<file path="src/rtl/io_bridge.sv">
// I/O-side bridge: turns single-word io_* requests into one Avalon-MM master transaction.
// A watchdog finishes any stalled transaction with io_fault so the core never hangs.
module io_bridge #(
    parameter int unsigned TIMEOUT_CYCLES = 255
) (
    input  logic        clk,
    input  logic        rst_n,
    input  logic        io_start,
    input  logic        io_write,
    input  logic [29:0] io_addr,
    input  logic [31:0] io_data_wr,
    output logic        io_ready,
    output logic [31:0] io_data_rd,
    output logic        io_fault,
    output logic [31:0] avl_address,
    output logic        avl_read,
    output logic        avl_write,
    output logic [31:0] avl_writedata,
    output logic [3:0]  avl_byteenable,
    input  logic        avl_waitrequest,
    input  logic [31:0] avl_readdata,
    input  logic        avl_readdatavalid
);

    typedef enum logic [1:0] {
        StIdle,
        StReq,
        StWaitRd,
        StDone
    } state_e;

    localparam logic [15:0] WdLast = 16'(TIMEOUT_CYCLES - 1);
    localparam logic [15:0] WdMax  = 16'hFFFF;

    state_e      state;
    logic [15:0] wd_cnt;

    logic wd_expired;
    logic wr_done;
    logic rd_accept;
    logic rd_done_req;
    logic rd_done_wait;

    assign wd_expired   = (wd_cnt == WdLast);
    assign wr_done      = avl_write && !avl_waitrequest;
    assign rd_accept    = avl_read && !avl_waitrequest;
    // Zero-latency slave: data arrives in the acceptance cycle.
    assign rd_done_req  = rd_accept && avl_readdatavalid;
    assign rd_done_wait = avl_readdatavalid;

    assign avl_byteenable = 4'b1111;

    always_ff @(posedge clk or negedge rst_n) begin
        if (!rst_n) begin
            state         <= StIdle;
            wd_cnt        <= '0;
            avl_read      <= 1'b0;
            avl_write     <= 1'b0;
            avl_address   <= '0;
            avl_writedata <= '0;
            io_ready      <= 1'b0;
            io_fault      <= 1'b0;
            io_data_rd    <= '0;
        end else begin
            unique case (state)
                StIdle: begin
                    if (io_start) begin
                        avl_address   <= {io_addr, 2'b00};
                        avl_writedata <= io_data_wr;
                        avl_write     <= io_write;
                        avl_read      <= !io_write;
                        wd_cnt        <= '0;
                        state         <= StReq;
                    end
                end

                StReq: begin
                    if (wd_cnt != WdMax) begin
                        wd_cnt <= wd_cnt + 16'd1;
                    end
                    // A completion in the expiry cycle takes priority over the fault.
                    if (wr_done) begin
                        avl_write <= 1'b0;
                        io_ready  <= 1'b1;
                        state     <= StDone;
                    end else if (rd_done_req) begin
                        avl_read   <= 1'b0;
                        io_data_rd <= avl_readdata;
                        io_ready   <= 1'b1;
                        state      <= StDone;
                    end else if (wd_expired) begin
                        avl_read   <= 1'b0;
                        avl_write  <= 1'b0;
                        io_data_rd <= '0;
                        io_ready   <= 1'b1;
                        io_fault   <= 1'b1;
                        state      <= StDone;
                    end else if (rd_accept) begin
                        avl_read <= 1'b0;
                        state    <= StWaitRd;
                    end
                end

                StWaitRd: begin
                    if (wd_cnt != WdMax) begin
                        wd_cnt <= wd_cnt + 16'd1;
                    end
                    if (rd_done_wait) begin
                        io_data_rd <= avl_readdata;
                        io_ready   <= 1'b1;
                        state      <= StDone;
                    end else if (wd_expired) begin
                        io_data_rd <= '0;
                        io_ready   <= 1'b1;
                        io_fault   <= 1'b1;
                        state      <= StDone;
                    end
                end

                StDone: begin
                    io_ready <= 1'b0;
                    io_fault <= 1'b0;
                    state    <= StIdle;
                end

                default: begin
                    state <= StIdle;
                end
            endcase
        end
    end

endmodule

</file>
<file path="config.mk">
export PLATFORM = asap7
export DESIGN_NAME = io_bridge
export DESIGN_NICKNAME = d
export VERILOG_FILES = /design/src/rtl/io_bridge.sv
export SDC_FILE = /design/constraint.sdc
export NUM_CORES = 1
export LEC_CHECK = 0
export BUFFER_PORTS_ARGS = -buffer_cell BUFx2_ASAP7_75t_R
export CAP_MARGIN = 15
export CORE_MARGIN = 2.5
export CORE_UTILIZATION = 56
export CORNER = TC
export DETAILED_ROUTE_END_ITERATION = 10
export GPL_TIMING_DRIVEN = 0
export PLACE_DENSITY = 0.94
export SYNTH_ARGS = -nofsm -noshare
export SYNTH_HDL_FRONTEND = slang
export SYNTH_SLANG_ARGS = --single-unit
</file>
<file path="constraint.sdc">
# times in ps, capacitances in fF
create_clock -name clk -period 580 [get_ports clk]
set_input_delay 58 -clock clk [delete_from_list [all_inputs] [get_ports clk]]
set_output_delay 58 -clock clk [all_outputs]
set_load 2 [all_outputs]
</file>
==> results of run 1 <==
cells by family (layout without fill, tap and decap cells):
group / count (synthesis) / in the layout / synth area share [%]
buffers and inverters: 146 / 411 / 9.61
AOI/OAI and AO/OA: 140 / 140 / 18.4
and+or+nand+nor: 122 / 122 / 14.2
DFF: 116 / 116 / 57.3
other: 2 / 122 / 0.114
xor gates and xnor gates: 2 / 2 / 0.418
synthesized netlist by cell type (all sizes together):
| master | instances |
|---|---|
| DFFASRHQN | 116 |
| INV | 115 |
| AO21 | 79 |
| AND2 | 69 |
| AO32 | 35 |
| BUF | 31 |
| AND3 | 9 |
| NOR2 | 9 |
| OR2 | 9 |
| OR3 | 9 |
| OA21 | 7 |
| OAI21 | 7 |
| AND4 | 5 |
| AOI21 | 5 |
| NAND2 | 5 |
| OR4 | 5 |
| AO221 | 2 |
| OAI22 | 2 |
| OR5 | 2 |
| AO22 | 1 |
| OA211 | 1 |
| OA222 | 1 |
| TIEHI | 1 |
| TIELO | 1 |
| XNOR2 | 1 |
| XOR2 | 1 |
placed cells by master (no fill, tap or decap), types with 5 or more instances in the layout:
cell type / Yosys / final
AND2x2: 69 / 69
AND3x1: 9 / 9
AND4x1: 5 / 5
AO21x1: 77 / 77
AO32x1: 35 / 35
AOI21x1: 5 / 5
BUFx10: 0 / 22
BUFx2: 29 / 262
DFFASRHQNx1: 116 / 116
INVx1: 115 / 115
NAND2x1: 5 / 5
NOR2x1: 9 / 9
OA21x2: 7 / 7
OAI21x1: 7 / 7
OR2x2: 9 / 9
OR3x1: 9 / 9
OR4x1: 5 / 5
TIEHIx1: 1 / 120
worst max-delay path by stage:
stage                                startpoint                     end  slack (ps)  cells past startpoint
after floorplan           wd_cnt[2]$_DFFE_PN0P_  wd_cnt[10]$_DFFE_PN0P_         269                      6
after global routing      wd_cnt[2]$_DFFE_PN0P_  wd_cnt[10]$_DFFE_PN0P_         223                      6
after CTS                 wd_cnt[2]$_DFFE_PN0P_  wd_cnt[10]$_DFFE_PN0P_         239                      6
after global placement    wd_cnt[2]$_DFFE_PN0P_  wd_cnt[10]$_DFFE_PN0P_         245                      6
after detailed placement  wd_cnt[2]$_DFFE_PN0P_  wd_cnt[10]$_DFFE_PN0P_         244                      6
final                     wd_cnt[2]$_DFFE_PN0P_  wd_cnt[10]$_DFFE_PN0P_         232                      6
final cells by class:
type	count	area, µm²	share of cell area (%)
Timing Repair Buffer	233	17.6	16.4
Multi-Input combinational cell	264	25.3	23.6
Clock buffer	28	5.16	4.80
Tie cell	122	5.34	4.96
Inverter	115	5.03	4.68
Buffer	31	2.35	2.18
Clock inverter	4	0.335	0.312
Tap cell	84	2.45	2.28
Sequential cell	116	44.0	40.9
power by group through the flow:
stage	clock network, W	logic, W	registers [W]
2_1_floorplan	0	0.000370	0.000387
3_5_place_dp	0	0.000538	0.000392
3_3_place_gp	0	0.000529	0.000390
4_1_cts	0.000280	0.000546	0.000389
6_report	0.000282	0.000560	0.000393
5_1_grt	0.000291	0.000582	0.000396
repair_timing:
item | CTS | global route
gates resized for setup | 0 | 0
setup buffers | 0 | 0
setup endpoints to repair | 0 | 0
endpoints found under the hold margin | 55 | 8
hold buffers | 26 | 8
flip-flops by register name (all words and copies together) (netlist names):
| name | flops |
|---|---|
| avl_address | 30 |
| io_fault | 1 |
| avl_write | 1 |
| state | 2 |
| io_ready | 1 |
| wd_cnt | 16 |
| avl_read | 1 |
| avl_writedata | 32 |
| io_data_rd | 32 |
worst max-delay path, stage by stage (launching register included):
cell and delay (ps):
DFFASRHQNx1 78, OR5x1 73, OR4x1 57, OAI21x1 36
BUFx3 38, AO21x1 21, OA21x2 22
per-layer routing:
layer	vias up	GRT usage (%)
M1	2334	-
M2	3541	18.2
M3	839	21.0
M4	177	4.88
M5	0	6.46
M6	0	0
M7	-	0
metrics by stage:
| stage | instance area (µm²) | util (%) | cells | setup WS, ps | power (W) |
|---|---|---|---|---|---|
| global placement | 98.8 | 74.7 | 929 | 245 | 0.000919 |
| global route | 108 | 81.3 | 997 | 223 | 0.00127 |
| detailed placement | 99.6 | 75.3 | 931 | 244 | 0.000929 |
| floorplan | 82.0 | - | 648 | 269 | 0.000757 |
| CTS | 107 | 80.9 | 989 | 239 | 0.00121 |
| finish | 108 | 81.3 | 997 | 232 | 0.00123 |
==> run_results.csv, run 1 <==
group,metric,value,unit
clock_network,clkLatencyLatePin,84,ps
detailed_routing,wirelength,2510,µm
placed_design,place.gp.congestion,0.569,
pwr,internal_power,0.000783,W
placed_design,port_buffers,197,
floorplanning,ios,204,
worst_setup_path,critPathArrivalTime,411,ps
finish,nNetsFinal,1000,
clock_network,cts_root_buffer,"BUFx4",
worst_setup_path,reg2reg_from,"wd_cnt[2]$_DFFE_PN0P_",
worst_setup_path,worstSetupEndpointType,"flip-flop",
clock_network,cts_buffer_depth,2,
worst_setup_path,start_kind,"flip-flop",
finish,syn2layout_area_growth,40.1,%
pwr,power_frac_clock,22.8,%
sta,skew,7.27,ps
detailed_routing,drc_errors,0,
clock_network,tritoncts,"done",
sta,fin_hold_ws,1.85,ps
yosys,avgSynthCellArea,0.145,µm²
global_route,grt-ovfl-total,0,
floorplanning,core-area,132,µm²
sta,tns,0,ps
pwr,power_switching,0.000451,W
finish,n_antenna_cell,0,
detailed_routing,vias_per_cell,6.91,
finish,fillers,469,
clock_network,htreeDepth,4,
global_route,grt_pass1_wl,3580,µm
worst_setup_path,cp_max_fo,10,
global_route,grt_pass1_vias,6277,
sta,rsz0062_at_grt,"false",
yosys,synth_top_area_cell,"DFFASRHQNx1",
sta,worstMarginPinSlew,117,ps
detailed_routing,drt-initial-drc-count,291,
yosys,netlist_area,76.8,µm²
yosys,ys_seq_area_share,57.3,%
pwr,p_per_area,11500,nW/µm²
floorplanning,row_count,42,
detailed_routing,first_pass_iters,4,
worst_setup_path,reg2regPathDepth,6,
yosys,synth_area_leaders,"DFFASRHQNx1 57%, AO21x1 8.8%, AND2x2 7.9%",
run,maxCapViolCount,0,
finish,drive_gt1_share,42.4,%
pwr,switching_share,36.5,%
detailed_routing,m2Wirelength,634,µm
sta,slew_violations,0,
pwr,p_leak,76.9,nW
detailed_routing,antenna_left,0,
worst_setup_path,regToRegSetupSlack,232,ps
sta,hold_viol,0,
detailed_routing,drt-wirelength-per-cell,2.51,µm
floorplanning,dieArea,279,µm²
yosys,synth-seq-cells,116,
yosys,synth_top_area_share,57.3,%
min_path,hold_path.class,"input port to asynchronous set/reset pin",
clock_network,clkSinkCount,116,
placed_design,dp_hpwl,1660,µm
yosys,yosysWarnings,1,
clock_network,clk_pin_slew,14,ps
global_route,grt_max_degree,47,
floorplanning,die_h,16.7,µm
detailed_routing,m3_length,1240,µm
worst_setup_path,required,643,ps
yosys,yosysUniqueCellTypes,29,
sta,slew_headroom,63.4,%
detailed_routing,route.top_layer_used,"M5",
clock_network,cts_buffers,17,
sta,period_minus_slack,348,ps
pwr,comb_power_share,45.3,%
detailed_routing,num_vias,6891,
detailed_routing,m4WireLength,371,µm
yosys,syn_inst,528,
worst_setup_path,r2r-end,"wd_cnt[10]$_DFFE_PN0P_",
sta,setup_viol,0,
global_route,grt_usage,10.3,%
sta,max_freq,2870,MHz
worst_setup_path,crit_type,"flip-flop to flip-flop",
floorplanning,start_util,58.0,%
pwr,ir_drop,0.00479,V
outcome,outcome,"finished clean",
floorplanning,die_x,16.7,µm
sta,fin_crit_sh,60.0,%
pwr,p_seq_share,31.8,%
No activity file was read; power rests on OpenSTA's default activity.
==> inputs of run 2 (changes only) <==
ABC_AREA = 1   (was default)
CORE_UTILIZATION = 48   (was 56)
PLACE_DENSITY = 0.85   (was 0.94)
clock period = 280 ps   (was 580 ps; I/O delays follow)
==> run 2 against run 1 <==
The flow now finishes with violations (negative setup slack). First-iteration DRC count is 33% lower. Combinational power grew to 2.9 times the previous value. Clock power is 85% higher. Routed wire length is 26% higher.
==> run_results.csv, run 2 <==
group,metric,value,unit
worst_setup_path,crit_type,"flip-flop to flip-flop",
clock_network,cts_buffers,17,
floorplanning,die_h,18.6,µm
sta,setup_viol,37,
global_route,grt_max_degree,47,
yosys,synth_async_sr_flop_share,100,%
outcome,outcome,"finished, violations left",
detailed_routing,drt-initial-drc-count,196,
pwr,switching_share,42.3,%
finish,nNetsFinal,1396,
pwr,power_switching,0.00130,W
pwr,p_seq_share,30.9,%
sta,fin_crit_sh,105,%
detailed_routing,antenna_left,0,
floorplanning,start_util,49.6,%
detailed_routing,drc_errors,0,
worst_setup_path,worstSetupEndpointType,"flip-flop",
worst_setup_path,crit_slowest_cell,"DFFASRHQNx1",
floorplanning,die_x,18.6,µm
placed_design,dp_hpwl,1740,µm
pwr,p_per_area,22000,nW/µm²
clock_network,htreeDepth,4,
sta,max_freq,3390,MHz
yosys,yosysUniqueCellTypes,28,
sta,finalWorstSetupSlack,-14.8,ps
worst_setup_path,cp_cell_sequence,"BUFx3, AND2x2, NAND2x1, NOR2x1, NAND2x2, AOI21x1, BUFx3, OAI21x1",
clock_network,cts_root_buffer,"BUFx4",
finish,instances_no_fill,1407,
global_route,grt_pass1_wl,4100,µm
floorplanning,dieArea,346,µm²
pwr,internal_power,0.00178,W
sta,worstMarginPinSlew,135,ps
pwr,power,0.00308,W
yosys,ys_seq_area_share,49.4,%
floorplanning,row_count,49,
sta,period_minus_slack,295,ps
sta,skew,7.40,ps
finish,final_common_cell,"BUFx2",
global_route,grt-ovfl-total,0,
clock_network,cts_buffer_depth,2,
clock_network,clkLatencyLatePin,86,ps
clock_network,clkSinkCount,116,
yosys,yosys-top-cells-count,"157 x INVx1, 116 x DFFASRHQNx1, 89 x NOR2x1",
yosys,synth.most_common_cell,"INVx1",
detailed_routing,num_vias,8701,
yosys,synth_top_area_share,49.4,%
run,maxCapViolCount,0,
yosys,synth_area_leaders,"DFFASRHQNx1 49%, NOR2x1 8.8%, INVx1 7.7%",
sta,hold_viol,0,
sta,slew_headroom,57.8,%
pwr,ir_drop,0.00748,V
global_route,grt_usage,9.29,%
placed_design,place.gp.congestion,0.562,
detailed_routing,drt-wirelength-per-cell,2.24,µm
sta,slew_violations,0,
worst_setup_path,cp_max_fo,8,
floorplanning,core-area,179,µm²
detailed_routing,first_pass_iters,4,
finish,mostFrequentLayoutCells,"483 x BUFx2, 154 x INVx1, 120 x TIEHIx1, 116 x DFFASRHQNx1, 88 x NOR2x1",
min_path,hold_path.class,"input port to flip-flop",
sta,tns,-285,ps
yosys,syn_inst,665,
finish,n_antenna_cell,0,
detailed_routing,vias_per_cell,6.18,
worst_setup_path,slowest_delay,57,ps
floorplanning,ios,204,
placed_design,port_buffers,197,
worst_setup_path,start_kind,"flip-flop",
finish,top_regs,"avl_writedata: 32 flops, io_data_rd: 32 flops, avl_address: 30 flops",
pwr,comb_power_share,52.1,%
pwr,p_leak,105,nW
yosys,ys.flop_type,"DFFASRHQNx1",
pwr,power_frac_clock,17.0,%
outcome,violations,"negative setup slack",
global_route,grt_pass1_vias,7879,
worst_setup_path,critPathArrivalTime,356,ps
finish,drive_gt1_share,46.0,%
yosys,synth_top_area_cell,"DFFASRHQNx1",
yosys,avgSynthCellArea,0.134,µm²
yosys,netlist_area,88.9,µm²
clock_network,clk_pin_slew,14,ps
clock_network,tritoncts,"done",
finish,fillers,622,
sta,rsz0062_at_grt,"true",
yosys,yosysWarnings,1,
finish,syn2layout_area_growth,57.0,%
detailed_routing,wirelength,3160,µm
worst_setup_path,crit_path_frequent_cell,"BUFx3",
yosys,synth-seq-cells,116,
placed_design,dp_cells,1082,
worst_setup_path,required,341,ps
[run 2: through the flow]
step | setup slack, ps | cell area (µm²) | util [%] | hold slack (ps)
6_report | -14.8 | 140 | 77.9 | 3.67
5_1_grt | -22.5 | 140 | 77.9 | 0.635
4_1_cts | 1.76 | 136 | 75.8 | -2.88
3_5_place_dp | -30.0 | 112 | 62.7 | 44.1
3_3_place_gp | -30.1 | 111 | 62.2 | 44.0
2_1_floorplan | -3.91 | 94.3 | - | 6.84
[run 2: path summary, 6_finish.rpt]
check / from / cells past startpoint / slack [ps] / end
max reg2reg: wd_cnt[9]$_DFFE_PN0P_ / 8 / -15 / io_data_rd[16]$_DFFE_PN0P_
max: wd_cnt[9]$_DFFE_PN0P_ / 8 / -15 / io_data_rd[16]$_DFFE_PN0P_
min reg2reg: io_data_rd[6]$_DFFE_PN0P_ / 1 / 56 / io_data_rd[6]$_DFFE_PN0P_
min: io_data_wr[28] / 4 / 4 / avl_writedata[28]$_DFFE_PN0P_
min in group asynchronous: rst_n / 5 / 11 / avl_address[15]$_DFFE_PN0P_
max in group asynchronous: rst_n / 5 / 204 / avl_address[30]$_DFFE_PN0P_
[run 2: power groups by stage]
stage / sequential (W) / combinational [W] / clock [W]
final: 0.000950 / 0.00161 / 0.000523
after global routing: 0.000959 / 0.00166 / 0.000539
after CTS: 0.000931 / 0.00152 / 0.000518
after detailed placement: 0.000949 / 0.00136 / 0
after global placement: 0.000946 / 0.00135 / 0
after floorplan: 0.000931 / 0.000995 / 0
[run 2: repair_timing]
action,4_1_cts,5_1_grt
pin swaps,5,5
hold buffers,227,33
setup endpoints to repair,43,37
gates resized for setup,2,6
hold endpoints to repair,127,33
setup buffers,18,12
cloned,1,2
[run 2: kinds of logic (layout without fill, tap and decap cells)]
| family | after synthesis | in the layout | share of synthesized area (%) |
|---|---|---|---|
| xor+xnor | 4 | 4 | 0.721 |
| flops | 116 | 116 | 49.4 |
| buf+inv | 198 | 722 | 11.9 |
| compound gates | 148 | 148 | 17.1 |
| other cells | 2 | 122 | 0.0984 |
| simple gates | 197 | 197 | 20.7 |
[run 2: cell type report]
| class | instances | area [µm²] | share of cell area [%] |
|---|---|---|---|
| Buffer | 38 | 3.54 | 2.54 |
| Clock buffer | 19 | 3.51 | 2.52 |
| Clock inverter | 13 | 1.66 | 1.19 |
| Inverter | 160 | 7.10 | 5.08 |
| Multi-Input combinational cell | 349 | 34.5 | 24.7 |
| Sequential cell | 116 | 44.0 | 31.5 |
| Tap cell | 98 | 2.86 | 2.05 |
| Tie cell | 122 | 5.34 | 3.82 |
| Timing Repair Buffer | 492 | 37.2 | 26.6 |
[run 2: per-layer routing]
metal | routed length [µm] | vias up | GRT usage (%)
M6 | 0 | 0 | 0
M2 | 872 | 4504 | 16.8
M5 | 259 | 0 | 4.64
M3 | 1660 | 860 | 20.4
M7 | 0 | - | 0
M1 | - | 3144 | -
M4 | 362 | 193 | 3.36
[run 2: worst max-delay path: cells and delay by family (launching register included)]
| family | cells | cell delay [ps] |
|---|---|---|
| AOI/OAI and AO/OA | 2 | 56 |
| buffers and inverters | 2 | 72 |
| DFF | 1 | 57 |
| and+or+nand+nor | 4 | 84 |
